===== config.mk =====
export PLATFORM = ihp-sg13g2
export DESIGN_NAME = mem_arbiter
export DESIGN_NICKNAME = d
export VERILOG_FILES = /design/src/rtl/mem_arbiter.sv
export SDC_FILE = /design/constraint.sdc
export NUM_CORES = 1
export LEC_CHECK = 0
export ABC_CLOCK_PERIOD_IN_PS = 1300
export CAP_MARGIN = 20
export CORE_MARGIN = 20
export CORE_UTILIZATION = 40
export DETAILED_ROUTE_END_ITERATION = 12
export DONT_BUFFER_PORTS = 1
export HOLD_SLACK_MARGIN = 0.12
export PLACE_DENSITY = 0.63
export SLEW_MARGIN = 25
export SYNTH_ARGS = -nofsm -noshare
export SYNTH_HDL_FRONTEND = slang
export SYNTH_SLANG_ARGS = --single-unit

===== constraint.sdc =====
create_clock -name clk -period 1.3 [get_ports clk]
set_clock_uncertainty 0.15 [all_clocks]
set_input_delay 0.13 -clock clk [delete_from_list [all_inputs] [get_ports clk]]
set_output_delay 0.13 -clock clk [all_outputs]
set_load 0.01 [all_outputs]

===== src/rtl/mem_arbiter.sv =====
// mem_arbiter: shares one single-ported unified memory between the fetch port and the
// load/store port, steering each read response back to the port that issued it.
module mem_arbiter #(
  parameter int ADDR_W       = 32,
  parameter int STARVE_LIMIT = 4
) (
  input  logic              clk,
  input  logic              reset,
  input  logic              if_req,
  input  logic [ADDR_W-1:0] if_addr,
  output logic              if_gnt,
  output logic              if_rvalid,
  output logic [31:0]       if_rdata,
  input  logic              d_req,
  input  logic              d_we,
  input  logic [3:0]        d_be,
  input  logic [ADDR_W-1:0] d_addr,
  input  logic [31:0]       d_wdata,
  output logic              d_gnt,
  output logic              d_rvalid,
  output logic [31:0]       d_rdata,
  output logic              mem_en,
  output logic              mem_we,
  output logic [3:0]        mem_be,
  output logic [ADDR_W-3:0] mem_addr,
  output logic [31:0]       mem_wdata,
  input  logic [31:0]       mem_rdata
);

  typedef enum logic [1:0] {
    OWN_NONE,
    OWN_IF,
    OWN_D
  } owner_t;

  localparam logic [7:0] LIMIT = 8'(STARVE_LIMIT);

  owner_t      r_rdOwner;
  owner_t      w_rdOwnerNext;
  logic [7:0]  r_starveCnt;
  logic [7:0]  w_starveCntNext;
  logic        w_ifGnt;
  logic        w_dGnt;
  logic        w_unusedBits;

  assign w_unusedBits = ^{if_addr[1:0], d_addr[1:0]};

  // Data wins ties unless the fetch has already lost STARVE_LIMIT arbitrations in a row.
  always_comb begin
    w_ifGnt = 1'b0;
    w_dGnt  = 1'b0;
    if (!reset) begin
      if (if_req && (!d_req || (r_starveCnt == LIMIT))) begin
        w_ifGnt = 1'b1;
      end else if (d_req) begin
        w_dGnt = 1'b1;
      end
    end
  end

  assign if_gnt = w_ifGnt;
  assign d_gnt  = w_dGnt;

  always_comb begin
    mem_en    = 1'b0;
    mem_we    = 1'b0;
    mem_be    = 4'h0;
    mem_addr  = '0;
    mem_wdata = 32'h0;
    if (w_ifGnt) begin
      mem_en   = 1'b1;
      mem_be   = 4'hF;
      mem_addr = if_addr[ADDR_W-1:2];
    end else if (w_dGnt) begin
      mem_en    = 1'b1;
      mem_we    = d_we;
      mem_be    = d_we ? d_be : 4'hF;
      mem_addr  = d_addr[ADDR_W-1:2];
      mem_wdata = d_wdata;
    end
  end

  always_comb begin
    w_rdOwnerNext = OWN_NONE;
    if (w_ifGnt) begin
      w_rdOwnerNext = OWN_IF;
    end else if (w_dGnt && !d_we) begin
      w_rdOwnerNext = OWN_D;
    end

    w_starveCntNext = r_starveCnt;
    if (!if_req || w_ifGnt) begin
      w_starveCntNext = 8'd0;
    end else if (w_dGnt && (r_starveCnt < LIMIT)) begin
      w_starveCntNext = r_starveCnt + 8'd1;
    end
  end

  always_ff @(posedge clk) begin
    if (reset) begin
      r_rdOwner   <= OWN_NONE;
      r_starveCnt <= 8'd0;
    end else begin
      r_rdOwner   <= w_rdOwnerNext;
      r_starveCnt <= w_starveCntNext;
    end
  end

  // Gating with reset drops a response whose read was granted just before reset rose.
  assign if_rvalid = !reset && (r_rdOwner == OWN_IF);
  assign d_rvalid  = !reset && (r_rdOwner == OWN_D);
  assign if_rdata  = if_rvalid ? mem_rdata : 32'h0;
  assign d_rdata   = d_rvalid ? mem_rdata : 32'h0;

endmodule


===== ihp-sg13g2_excerpts/config.mk =====
# Excerpt of ihp-sg13g2/config.mk
# The design's config.mk overrides what is set with ?=.
export DONT_USE_CELLS += \
sg13g2_lgcp_1 \
sg13g2_sighold \
sg13g2_slgcp_1 \
sg13g2_dfrbp_2
export CORE_MARGIN ?= 17.5
export PLACE_DENSITY ?= 0.65
export MIN_ROUTING_LAYER    ?= Metal2
export MAX_ROUTING_LAYER    ?= Metal5

===== ihp-sg13g2_excerpts/tech.lef =====
# Excerpt of ihp-sg13g2/lef/sg13g2_tech.lef
LAYER Metal2
  TYPE ROUTING ;
  DIRECTION VERTICAL ;
  PITCH 0.48 ;
  WIDTH 0.20 ;
END Metal2
LAYER Metal3
  TYPE ROUTING ;
  DIRECTION HORIZONTAL ;
  PITCH 0.42 ;
  WIDTH 0.20 ;
END Metal3
LAYER Metal4
  TYPE ROUTING ;
  DIRECTION VERTICAL ;
  PITCH 0.48 ;
  WIDTH 0.20 ;
END Metal4
LAYER Metal5
  TYPE ROUTING ;
  DIRECTION HORIZONTAL ;
  PITCH 0.42 ;
  WIDTH 0.20 ;
END Metal5
# Excerpt of ihp-sg13g2/lef/sg13g2_stdcell.lef
SITE CoreSite
  CLASS CORE ;
  SIZE 0.48 BY 3.78 ;
END CoreSite

===== ihp-sg13g2_excerpts/setRC.tcl =====
# Excerpt of ihp-sg13g2/setRC.tcl
# kohm/um and pF/um, for estimates until the routed wires are extracted.
set_layer_rc -layer Metal2 -resistance 2.53519E-03 -capacitance 1.69121E-04
set_layer_rc -layer Metal3 -resistance 1.54329E-03 -capacitance 1.82832E-04
set_layer_rc -layer Metal4 -resistance 6.31424E-04 -capacitance 1.66454E-04
set_layer_rc -layer Metal5 -resistance 6.84051E-04 -capacitance 8.57431E-05
set_wire_rc -signal -resistance 2.07259E-03 -capacitance 1.73072E-04
set_wire_rc -clock -resistance 2.48603E-03 -capacitance 1.44812E-04

===== ihp-sg13g2_excerpts/cells.lib =====
/* An excerpt, not the whole library; the values are those that the flow read. Cells: for some kinds
   of gate, the type with the most total area after synthesis of run 1. Some cells of the worst
   setup path after layout of run 1 are included. Some of that path's arcs have their delay table,
   with only the index points near the path's slews and loads. Other cells, attributes and tables
   are omitted. */
/* ihp-sg13g2/lib/sg13g2_stdcell_typ_1p20V_25C.lib */
library (sg13g2_stdcell_typ_1p20V_25C) {
  delay_model : table_lookup;
  capacitive_load_unit (1,pf);
  leakage_power_unit : "1pW";
  time_unit : "1ns";
  voltage_unit : "1V";
  input_threshold_pct_fall : 50;
  input_threshold_pct_rise : 50;
  nom_temperature : 25;
  nom_voltage : 1.2;
  output_threshold_pct_fall : 50;
  output_threshold_pct_rise : 50;
  slew_lower_threshold_pct_fall : 20;
  slew_lower_threshold_pct_rise : 20;
  slew_upper_threshold_pct_fall : 80;
  slew_upper_threshold_pct_rise : 80;
  operating_conditions (sg13g2_stdcell_typ_1p20V_25C) {
    process : 1;
    temperature : 25;
    voltage : 1.2;
  }
  lu_table_template (TIMING_DELAY_7x7ds1) {
    variable_1 : input_net_transition;
    variable_2 : total_output_net_capacitance;
  }
  cell (sg13g2_a21o_1) {
    area : 12.7008;
    cell_leakage_power : 158.296;
    pin (X) {
      direction : "output";
      function : "((A1*A2)+B1)";
    }
    pin (A1) {
      direction : "input";
      capacitance : 0.00271758;
      rise_capacitance : 0.00270998;
      fall_capacitance : 0.00272519;
    }
    pin (A2) {
      direction : "input";
      capacitance : 0.00280734;
      rise_capacitance : 0.00285139;
      fall_capacitance : 0.00276328;
    }
    pin (B1) {
      direction : "input";
      capacitance : 0.00263163;
      rise_capacitance : 0.00269596;
      fall_capacitance : 0.00256731;
    }
  }
  cell (sg13g2_a21oi_2) {
    area : 14.5152;
    pin (Y) {
      direction : "output";
      function : "!((A1*A2)+B1)";
      timing () {
        related_pin : "A2";
        timing_sense : negative_unate;
        timing_type : combinational;
        cell_rise (TIMING_DELAY_7x7ds1) {
          index_1 ("0.0966, 0.174");
          index_2 ("0.001, 0.0468");
          values ( \
            "0.0785486, 0.218856", \
            "0.0945351, 0.246691" \
          );
        }
      }
    }
    pin (A1) {
      direction : "input";
      capacitance : 0.00581304;
      rise_capacitance : 0.00575811;
      fall_capacitance : 0.00586796;
    }
    pin (A2) {
      direction : "input";
      capacitance : 0.00608028;
      rise_capacitance : 0.00617136;
      fall_capacitance : 0.0059892;
    }
    pin (B1) {
      direction : "input";
      capacitance : 0.00564011;
      rise_capacitance : 0.00578165;
      fall_capacitance : 0.00549856;
    }
  }
  cell (sg13g2_and2_1) {
    area : 9.072;
    cell_leakage_power : 137.61;
    pin (X) {
      direction : "output";
      function : "(A*B)";
    }
    pin (A) {
      direction : "input";
      capacitance : 0.00254256;
      rise_capacitance : 0.00254437;
      fall_capacitance : 0.00254074;
    }
    pin (B) {
      direction : "input";
      capacitance : 0.00253612;
      rise_capacitance : 0.0025895;
      fall_capacitance : 0.00248274;
    }
  }
  cell (sg13g2_buf_1) {
    area : 7.2576;
    pin (X) {
      direction : "output";
      function : "A";
      timing () {
        related_pin : "A";
        timing_sense : positive_unate;
        timing_type : combinational;
        cell_rise (TIMING_DELAY_7x7ds1) {
          index_1 ("0.0186, 0.0966, 0.174");
          index_2 ("0.001, 0.0234, 0.039");
          values ( \
            "0.0497009, 0.115315, 0.158891", \
            "0.0829743, 0.149228, 0.192875", \
            "0.103788, 0.170779, 0.214343" \
          );
        }
      }
    }
    pin (A) {
      direction : "input";
      capacitance : 0.00226339;
      rise_capacitance : 0.00229273;
      fall_capacitance : 0.00223405;
    }
  }
  cell (sg13g2_dfrbpq_1) {
    area : 48.9888;
    cell_leakage_power : 510.516;
    pin (Q) {
      direction : "output";
      function : "IQ";
    }
    pin (CLK) {
      direction : "input";
      capacitance : 0.00276968;
      rise_capacitance : 0.00296935;
      fall_capacitance : 0.00253673;
    }
    pin (D) {
      direction : "input";
      capacitance : 0.00141962;
      rise_capacitance : 0.00140953;
      fall_capacitance : 0.00142972;
    }
    pin (RESET_B) {
      direction : "input";
      capacitance : 0.00508666;
      rise_capacitance : 0.00509659;
      fall_capacitance : 0.00507838;
    }
    ff (IQ,IQN) {
      clear : "RESET_B'";
      clocked_on : "CLK";
      next_state : "D";
    }
  }
  cell (sg13g2_nand2_1) {
    area : 7.2576;
    cell_leakage_power : 81.2456;
    pin (Y) {
      direction : "output";
      function : "!(A*B)";
    }
    pin (A) {
      direction : "input";
      capacitance : 0.00288593;
      rise_capacitance : 0.00292764;
      fall_capacitance : 0.00284422;
    }
    pin (B) {
      direction : "input";
      capacitance : 0.00297812;
      rise_capacitance : 0.00309603;
      fall_capacitance : 0.0028602;
    }
  }
  cell (sg13g2_nand3_1) {
    area : 9.072;
    pin (Y) {
      direction : "output";
      function : "!(A*B*C)";
      timing () {
        related_pin : "A";
        timing_sense : negative_unate;
        timing_type : combinational;
        cell_fall (TIMING_DELAY_7x7ds1) {
          index_1 ("0.0186, 0.0966");
          index_2 ("0.001, 0.0234, 0.039");
          values ( \
            "0.0439296, 0.180243, 0.273306", \
            "0.0694206, 0.217081, 0.310674" \
          );
        }
      }
    }
    pin (A) {
      direction : "input";
      capacitance : 0.00287977;
      rise_capacitance : 0.00291574;
      fall_capacitance : 0.0028438;
    }
    pin (B) {
      direction : "input";
      capacitance : 0.00300949;
      rise_capacitance : 0.00311491;
      fall_capacitance : 0.00290407;
    }
    pin (C) {
      direction : "input";
      capacitance : 0.00297917;
      rise_capacitance : 0.00310025;
      fall_capacitance : 0.00285809;
    }
  }
  cell (sg13g2_nor2_1) {
    area : 7.2576;
    cell_leakage_power : 82.9235;
    pin (Y) {
      direction : "output";
      function : "!(A+B)";
    }
    pin (A) {
      direction : "input";
      capacitance : 0.00304068;
      rise_capacitance : 0.00301218;
      fall_capacitance : 0.00306918;
    }
    pin (B) {
      direction : "input";
      capacitance : 0.00291906;
      rise_capacitance : 0.00299277;
      fall_capacitance : 0.00284534;
    }
  }
  cell (sg13g2_nor4_2) {
    area : 21.7728;
    pin (Y) {
      direction : "output";
      function : "!(A+B+C+D)";
      timing () {
        related_pin : "A";
        timing_sense : negative_unate;
        timing_type : combinational;
        cell_rise (TIMING_DELAY_7x7ds1) {
          index_1 ("0.0186, 0.0966");
          index_2 ("0.001, 0.0468");
          values ( \
            "0.111204, 0.386114", \
            "0.13666, 0.41212" \
          );
        }
      }
    }
    pin (A) {
      direction : "input";
      capacitance : 0.00575888;
      rise_capacitance : 0.00569235;
      fall_capacitance : 0.0058254;
    }
    pin (B) {
      direction : "input";
      capacitance : 0.00571716;
      rise_capacitance : 0.00569981;
      fall_capacitance : 0.0057345;
    }
    pin (C) {
      direction : "input";
      capacitance : 0.00567206;
      rise_capacitance : 0.00570015;
      fall_capacitance : 0.00564397;
    }
    pin (D) {
      direction : "input";
      capacitance : 0.00553397;
      rise_capacitance : 0.00571868;
      fall_capacitance : 0.00534926;
    }
  }
}

Cells and area after synthesis of run 1, for the excerpt's cell types --
Cells by type:
- and2_1 | number 104, area of all instances 943.5 um2
- dfrbpq_1 | number 10, area of all instances 489.9 um2
- a21o_1 | number 34, area of all instances 431.8 um2
- nand2_1 | number 32, area of all instances 232.2 um2
- nor2_1 | number 32, area of all instances 232.2 um2
- buf_1 | number 10, area of all instances 72.6 um2
- nor4_2 | number 1, area of all instances 21.8 um2
- nand3_1 | number 2, area of all instances 18.1 um2
- a21oi_2 | number 1, area of all instances 14.5 um2
- other types (17) | number 39, area of all instances 413.7 um2
- all cells | number 265, area of all instances 2870.4 um2

Slew, load and delay along the final worst setup path of run 1 --
Loads are pin plus wire capacitance. Wire resistance can move a delay away from a plain table lookup.
Start of the path: kind reg2out, clock arrival at the launching flip-flop 0.1653 ns
Arc by arc:
- dfrbpq_2 | pins CLK->Q, edge in and out rise->fall, input wire delay 0.0000 ns, input slew 0.0390 ns, fanout 3, output load 0.0159 pF, arc delay 0.1968 ns, output arrival 0.3621 ns
- nor4_2 | pins A->Y, edge in and out fall->rise, input wire delay 0.0002 ns, input slew 0.0372 ns, fanout 2, output load 0.0086 pF, arc delay 0.1628 ns, output arrival 0.5252 ns
- buf_1 | pins A->X, edge in and out rise->rise, input wire delay 0.0000 ns, input slew 0.1321 ns, fanout 1, output load 0.0035 pF, arc delay 0.0999 ns, output arrival 0.6250 ns
- nand3_1 | pins A->Y, edge in and out rise->fall, input wire delay 0.0000 ns, input slew 0.0285 ns, fanout 2, output load 0.0093 pF, arc delay 0.0983 ns, output arrival 0.7234 ns
- a21oi_2 | pins A2->Y, edge in and out fall->rise, input wire delay 0.0001 ns, input slew 0.1011 ns, fanout 2, output load 0.0203 pF, arc delay 0.1387 ns, output arrival 0.8622 ns
- buf_8 | pins A->X, edge in and out rise->rise, input wire delay 0.0002 ns, input slew 0.1104 ns, fanout 4, output load 0.0489 pF, arc delay 0.1168 ns, output arrival 0.9791 ns
- buf_8 | pins A->X, edge in and out rise->rise, input wire delay 0.0007 ns, input slew 0.0397 ns, fanout 3, output load 0.0130 pF, arc delay 0.0708 ns, output arrival 1.0507 ns
- a21o_1 | pins A1->X, edge in and out rise->rise, input wire delay 0.0001 ns, input slew 0.0210 ns, fanout 1, output load 0.0220 pF, arc delay 0.1478 ns, output arrival 1.1986 ns
End of the path: arrival time 1.1992 ns, required time 1.0200 ns, path slack -0.1792 ns

==> results.py, run 1 <==
metrics = {
    "sta": {
        "fin_ws_ns": -0.179,
        "hold_slack_ns": 0.143,
        "setup_viol": 70,
        "drv_fanout": 0,
        "fmax_mhz": 676,
        "rsz0062_at_grt": "true",
        "min_period_ns": 1.48,
        "relSlewSlack_pct": 89.1,
        "drv_slew": 0,
        "final_hold_viol_count": 0,
        "fin_crit_sh_pct": 114,
        "worst_slew_pin_slew_ns": 0.274,
    },
    "global_routing": {
        "antenna_found_initial": 0,
        "grt_max_degree": 9,
        "grt_first_pass_wirelength_mm": 16.4,
        "grt_pass1_vias": 1847,
        "overflow": 0,
        "track_usage_pct": 9.82,
    },
    "placement": {
        "post-dp-hpwl_mm": 10.5,
        "port_buffers": 0,
        "gp_congestion": 0.740,
        "place_inst": 299,
    },
    "routing": {
        "drt_iter0_markers": 107,
        "dr.pass1.iters": 4,
        "via_per_inst": 5.93,
        "vias": 1905,
        "ant_nets": 0,
        "drc": 0,
        "drt-total-wl_mm": 12.5,
        "wire_per_inst_microns": 39.0,
    },
    "cells_and_area": {
        "area_delta_synth_final_pct": 36.5,
        "mostFrequentLayoutCell": "and2_1",
        "final_cells": 321,
        "drive_above_1_share_pct": 26.8,
        "diodes": 0,
        "final_cell_mix": "and2_1 (67), and2_2 (37), a21o_1 (34), nand2_1 (32), nor2_1 (32)",
        "utilization_pct": 58.4,
        "nNetsFinal": 460,
    },
    "synthesis": {
        "ys_seq_area_share_pct": 17.1,
        "post-synth-top-area-cell": "and2_1",
        "ys_ff_latch": 10,
        "synth_warnings": 1,
        "yosysUniqueCellTypes": 26,
        "avgSynthCellArea_sq_um": 10.8,
        "netlist.area_leader.share_pct": 32.9,
        "synth_cells": 265,
        "yosys-top-cells-area": "and2_1 (33%), dfrbpq_1 (17%), a21o_1 (15%)",
        "synth_area_sq_um": 2870,
    },
    "worst_setup_path": {
        "cp_slowest_stage_delay_ns": 0.20,
        "cp.required_ns": 1.02,
        "cp-end-kind": "output port",
        "critPathBufInv": 3,
        "path_max_fanout": 4,
        "crit_top_cell": "buf_8",
        "cp_slowest_cell": "dfrbpq_2",
        "worstSetupPathType": "flop to output port",
        "worstPathArrival_ns": 1.20,
        "cp_top_family": "buffers and inverters",
        "start_kind": "flop",
        "r2r_slack_ns": 0.12,
        "path_cells": "nor4_2 -> buf_1 -> nand3_1 -> a21oi_2 -> buf_8 -> buf_8 -> a21o_1",
    },
    "power": {
        "p_per_area_nw_per_um2": 221,
        "p_leak_nw": 212,
        "vdd_drop_max_mv": 2.16,
    },
    "die": {
        "initial_core_util_pct": 42.8,
        "die-area_sq_um": 15600,
        "nWellTaps": 0,
        "pin_count": 273,
        "die_x_microns": 125,
        "coreArea_sq_um": 6710,
        "fp.dieH_microns": 125,
        "rows": 21,
    },
    "clock_tree": {
        "cts.sinks": 10,
        "cts_buffers": 3,
        "cts_tree": "built",
        "clockBufferDepth": 2,
        "cts_root_buffer": "buf_4",
        "insertion_delay_ns": 0.17,
        "cts_max_level": 1,
        "clk_pin_slew_ns": 0.04,
    },
    "run": {
        "drv_cap": 0,
    },
    "worst_hold_path": {
        "hp-class": "flop to flop",
    },
    "status": {
        "violations": "negative setup slack",
        "run_status": "finished with violations",
    },
}
power breakdown:
part	internal (W)	switching, W	total [W]
sequential	0.000421	0.00000154	0.000422
combinational	0.000154	0.000141	0.000296
clock	0.0000846	0.0000646	0.000149
total	0.000660	0.000207	0.000867
timing repair:
item                                    CTS  global route
setup buffers                            11             5
gates resized for setup                  67            27
endpoints found under the setup margin   83           102
pin swaps                                61            22
hold buffers                              4             0
endpoints found under the hold margin    10             0
worst register-to-register path, stage delays in order (launching register included):
cell      delay (ns)
dfrbpq_2        0.20
nor4_2          0.16
and4_2          0.25
nor2b_2         0.08
buf_8           0.10
buf_8           0.07
nor2b_1         0.06
routing by layer:
layer,share of wire (%),wire [microns],up-vias,track usage [%]
Metal5,0,0,-,0
Metal3,49,6140,61,16.6
Metal2,48,6000,909,23.1
Metal4,3.1,385,0,0.421
Metal1,-,-,935,-
through the flow:
| stage | TNS [ns] | worst slack [ns] | instance area [sq um] | total power (W) |
|---|---|---|---|---|
| 2_1_floorplan | 0 | 0.0738 | 2940 | 0.000586 |
| 3_3_place_gp | -0.190 | -0.0224 | 3160 | 0.000636 |
| 3_5_place_dp | -0.792 | -0.0682 | 3190 | 0.000638 |
| 4_1_cts | -6.57 | -0.127 | 3750 | 0.000847 |
| 5_1_grt | -14.82 | -0.251 | 3920 | 0.000900 |
| 6_report | -9.90 | -0.179 | 3920 | 0.000867 |
area by class of cell:
| cell class | count | area (sq um) |
|---|---|---|
| multi-input combinational | 230 | 2220 |
| clock buffer | 3 | 43.5 |
| timing repair buffer | 65 | 1070 |
| sequential | 10 | 494 |
| tie | 10 | 72.6 |
| inverter | 3 | 16.3 |
| fill | 375 | 2790 |
synthesized netlist by cell type:
library cell	count
or2_1	1
nor2b_1	5
and4_1	1
nor3_1	3
a21oi_2	1
nand3_1	2
buf_8	3
nand4_1	1
tiehi	1
and2_1	104
buf_1	10
inv_1	3
nand2_1	32
dfrbpq_1	10
nor4_2	1
a21o_1	34
and3_1	1
buf_2	7
o21ai_1	2
buf_4	1
nor2_2	1
nand2b_1	5
a21oi_1	2
xor2_1	1
xnor2_1	1
nor2_1	32
worst paths after layout:
path,from,end,depth (start not counted)
min reg2reg,r_starveCnt[7]$_SDFFE_PP0P_,r_starveCnt[7]$_SDFFE_PP0P_,1
max reg2reg,r_starveCnt[7]$_SDFFE_PP0P_,r_rdOwner[1]$_SDFF_PP0_,6
max,r_starveCnt[7]$_SDFFE_PP0P_,mem_addr[4],7
min,r_starveCnt[7]$_SDFFE_PP0P_,r_starveCnt[7]$_SDFFE_PP0P_,1
registers in the layout (all words and copies together) (netlist names):
name and flops:
r_starveCnt 8, r_rdOwner 2
logic make-up after synthesis:
family,synth area share [%]
simple gates,56.6
compound gates,16.8
buf+inv,8.28
flops,17.1
xor+xnor,1.01
other cells,0.253
Power figures use the tool's default switching activity.
==> run 2: changes to the inputs <==
- ABC_AREA: not set -> 1
==> run 2 against run 1 <==
Against the previous run:
- the run ends with negative hold slack, negative setup slack unresolved
- via count grew 3.6%
- synthesized cell count increased by 19%
- worst setup slack improved by 0.040 ns
- final cell count is 17% higher
- sequential power about the same
- utilization grew 2.1 points
- synthesized area grew 4.8%
- non-clock buffer count is 1 higher
- first-iteration DRC count up 30%
- clock power is essentially flat
- flip-flop and latch count stayed put
- critical path type unchanged
- largest power group unchanged
==> results.py, run 2 <==
metrics = {
    "die": {
        "die-area_sq_um": 16100,
        "pin_count": 273,
        "nWellTaps": 0,
        "coreArea_sq_um": 7190,
        "initial_core_util_pct": 41.9,
        "fp.dieH_microns": 127,
        "die_x_microns": 127,
        "rows": 22,
    },
    "clock_tree": {
        "clk_pin_slew_ns": 0.04,
        "cts_root_buffer": "buf_4",
        "cts_max_level": 1,
        "clockBufferDepth": 2,
        "cts_tree": "built",
        "cts_buffers": 3,
        "cts.sinks": 10,
        "insertion_delay_ns": 0.17,
    },
    "global_routing": {
        "track_usage_pct": 9.39,
        "grt_max_degree": 9,
        "grt_first_pass_wirelength_mm": 15.9,
        "antenna_found_initial": 0,
        "grt_pass1_vias": 1825,
        "overflow": 0,
    },
    "status": {
        "run_status": "finished with violations",
        "violations": "negative hold slack, negative setup slack",
    },
    "power": {
        "pwr-share-comb_pct": 40.0,
        "vdd_drop_max_mv": 4.38,
        "switching_power_w": 0.000248,
        "p_seq_share_pct": 44.4,
        "p_sw_share_pct": 26.2,
        "p_int_w": 0.000699,
        "pwr-share-clk_pct": 15.6,
        "p_per_area_nw_per_um2": 218,
        "p_leak_nw": 220,
    },
    "cells_and_area": {
        "nNetsFinal": 513,
        "final_cells": 374,
        "final_cell_mix": "inv_1 (69), nor2_1 (53), o21ai_1 (34), nand2_2 (33), nor2b_2 (33)",
        "top_regs": "r_starveCnt: 8 flops, r_rdOwner: 2 flops",
        "largest_reg_flops": 8,
        "registers.top_by_ff_count": "r_starveCnt",
        "mostFrequentLayoutCell": "inv_1",
        "area_delta_synth_final_pct": 44.6,
        "drive_above_1_share_pct": 39.0,
        "diodes": 0,
        "fillerInstances": 391,
    },
    "synthesis": {
        "ys_ff_latch": 10,
        "synth_cells": 315,
        "ys_seq_area_share_pct": 16.3,
        "yosysMostFrequentCell": "nor2_1",
        "ys_top_cells_by_count": "nor2_1 (77), inv_1 (72), nor2b_1 (40)",
        "yosysUniqueCellTypes": 19,
        "yosys-top-cells-area": "nor2_1 (19%), dfrbpq_1 (16%), inv_1 (13%)",
        "ys.flop_type": "dfrbpq_1",
        "netlist.area_leader.share_pct": 18.6,
        "post-synth-top-area-cell": "nor2_1",
        "synth_warnings": 1,
        "avgSynthCellArea_sq_um": 9.55,
        "synth_area_sq_um": 3010,
    },
    "worst_setup_path": {
        "cp_top_family": "simple AND/OR/NAND/NOR gates",
        "cp_slowest_cell": "dfrbpq_1",
        "crit_top_cell": "nand2_2",
        "r2r_slack_ns": 0.07,
        "path_cells": "inv_2 -> nand2_2 -> nor2_2 -> nand2_2 -> nand2_2 -> nand2_2 -> buf_2 -> nor2_2 -> buf_8 -> buf_16 -> buf_16 -> nand2_2 -> o21ai_1",
        "worstSetupPathType": "flop to output port",
        "path_max_fanout": 8,
        "critPathBufInv": 5,
        "worstPathArrival_ns": 1.16,
        "cp_slowest_stage_delay_ns": 0.19,
        "cp-end-kind": "output port",
        "start_kind": "flop",
        "cp.required_ns": 1.02,
    },
    "worst_hold_path": {
        "hp-class": "input pin to flop",
    },
    "sta": {
        "drv_fanout": 0,
        "setup_viol": 67,
        "rsz0062_at_grt": "true",
        "fin_crit_sh_pct": 111,
        "hold_slack_ns": -0.131,
        "relSlewSlack_pct": 89.6,
        "fin_ws_ns": -0.139,
        "finalSetupTns_ns": -5.84,
        "min_period_ns": 1.44,
        "drv_slew": 0,
        "fmax_mhz": 695,
        "worst_slew_pin_slew_ns": 0.260,
        "final_hold_viol_count": 4,
    },
    "routing": {
        "via_per_inst": 5.28,
        "drc": 0,
        "route.layer.metal2.wl_mm": 6.25,
        "vias": 1973,
        "ant_nets": 0,
        "wl_metal4_microns": 301,
        "drt_iter0_markers": 139,
        "dr.pass1.iters": 4,
        "drt-total-wl_mm": 12.2,
        "wire_per_inst_microns": 32.6,
        "top_layer_used": "Metal4",
        "wl_metal3_mm": 5.63,
    },
    "placement": {
        "port_buffers": 0,
        "gp_congestion": 0.650,
        "place_inst": 346,
        "post-dp-hpwl_mm": 10.6,
    },
    "run": {
        "drv_cap": 0,
    },
}
[run 2: changes by cell type in the layout (fill, tap and decap cells not counted), moves of 8 or more]
cell	change
a21o_1	-34
buf_16	+8
nor2_1	+21
o21ai_1	+32
inv_1	+66
nor2_2	+27
nand2_2	+33
nor2b_2	+31
and2_2	-37
nand2_1	-21
and2_1	-67
[run 2: final timing paths]
| kind | end | depth (start not counted) | from |
|---|---|---|---|
| setup / recovery | mem_addr[8] | 13 | r_starveCnt[0]$_SDFFE_PP0P_ |
| hold / removal | r_rdOwner[0]$_SDFF_PP0_ | 1 | reset |
| setup reg to reg | r_starveCnt[1]$_SDFFE_PP0P_ | 13 | r_starveCnt[0]$_SDFFE_PP0P_ |
| hold reg to reg | r_starveCnt[5]$_SDFFE_PP0P_ | 1 | r_starveCnt[5]$_SDFFE_PP0P_ |
[run 2: per-layer routing]
metal   GRT usage (%)  up-vias
Metal1              -     1027
Metal2           24.4      896
Metal3           14.5       50
Metal4              0        0
Metal5              0        -
[run 2: through the flow]
stage	area, sq um	utilization, %	hold slack (ns)	setup slack [ns]	power (W)
after floorplan	3070	-	0.0359	0.147	0.000615
after global placement	3200	44.5	0.0396	0.0147	0.000654
after detailed placement	3210	44.7	0.0461	-0.141	0.000659
after CTS	4000	55.7	-0.134	-0.160	0.000919
after global routing	4350	60.5	-0.138	-0.212	0.000992
final	4350	60.5	-0.131	-0.139	0.000948
[run 2: cell families after synthesis]
logic type             Yosys count  synth area share (%)
AND/OR/NAND/NOR                174                  48.5
buffers and inverters           95                  24.4
AO/OA/AOI/OAI                   35                  10.6
flip-flops                      10                  16.3
other                            1                 0.241
[run 2: power groups by stage]
stage | clock, W | sequential [W] | combinational, W
6_report | 0.000148 | 0.000421 | 0.000379
3_5_place_dp | 0 | 0.000425 | 0.000234
5_1_grt | 0.000169 | 0.000421 | 0.000402
3_3_place_gp | 0 | 0.000425 | 0.000229
2_1_floorplan | 0 | 0.000425 | 0.000190
4_1_cts | 0.000157 | 0.000420 | 0.000342
[run 2: worst reg2reg max path, stage delays in order (launching register included)]
cell      delay, ns
dfrbpq_1       0.19
inv_2          0.03
nand2_2        0.04
nor2_2         0.04
nand2_2        0.03
nand2_2        0.04
nand2_2        0.04
nand3_1        0.11
buf_8          0.12
buf_8          0.08
buf_1          0.07
nor2b_2        0.06
nand2_2        0.05
nor2b_1        0.07
[run 2: cell type report]
| type | count | area (sq um) | area share (%) |
|---|---|---|---|
| Sequential cell | 10 | 497 | 11.4 |
| Timing Repair Buffer | 66 | 1280 | 29.4 |
| Inverter | 76 | 430 | 9.89 |
| Clock buffer | 3 | 43.5 | 1.00 |
| Tie cell | 10 | 72.6 | 1.67 |
| Multi-Input combinational cell | 209 | 2030 | 46.6 |
[run 2: repair_timing]
action	4_1_cts	5_1_grt
setup buffers	11	13
hold buffers	1	1
gates resized for setup	91	42
pin swaps	10	10
endpoints found under the setup margin	82	100
hold endpoints to repair	10	9
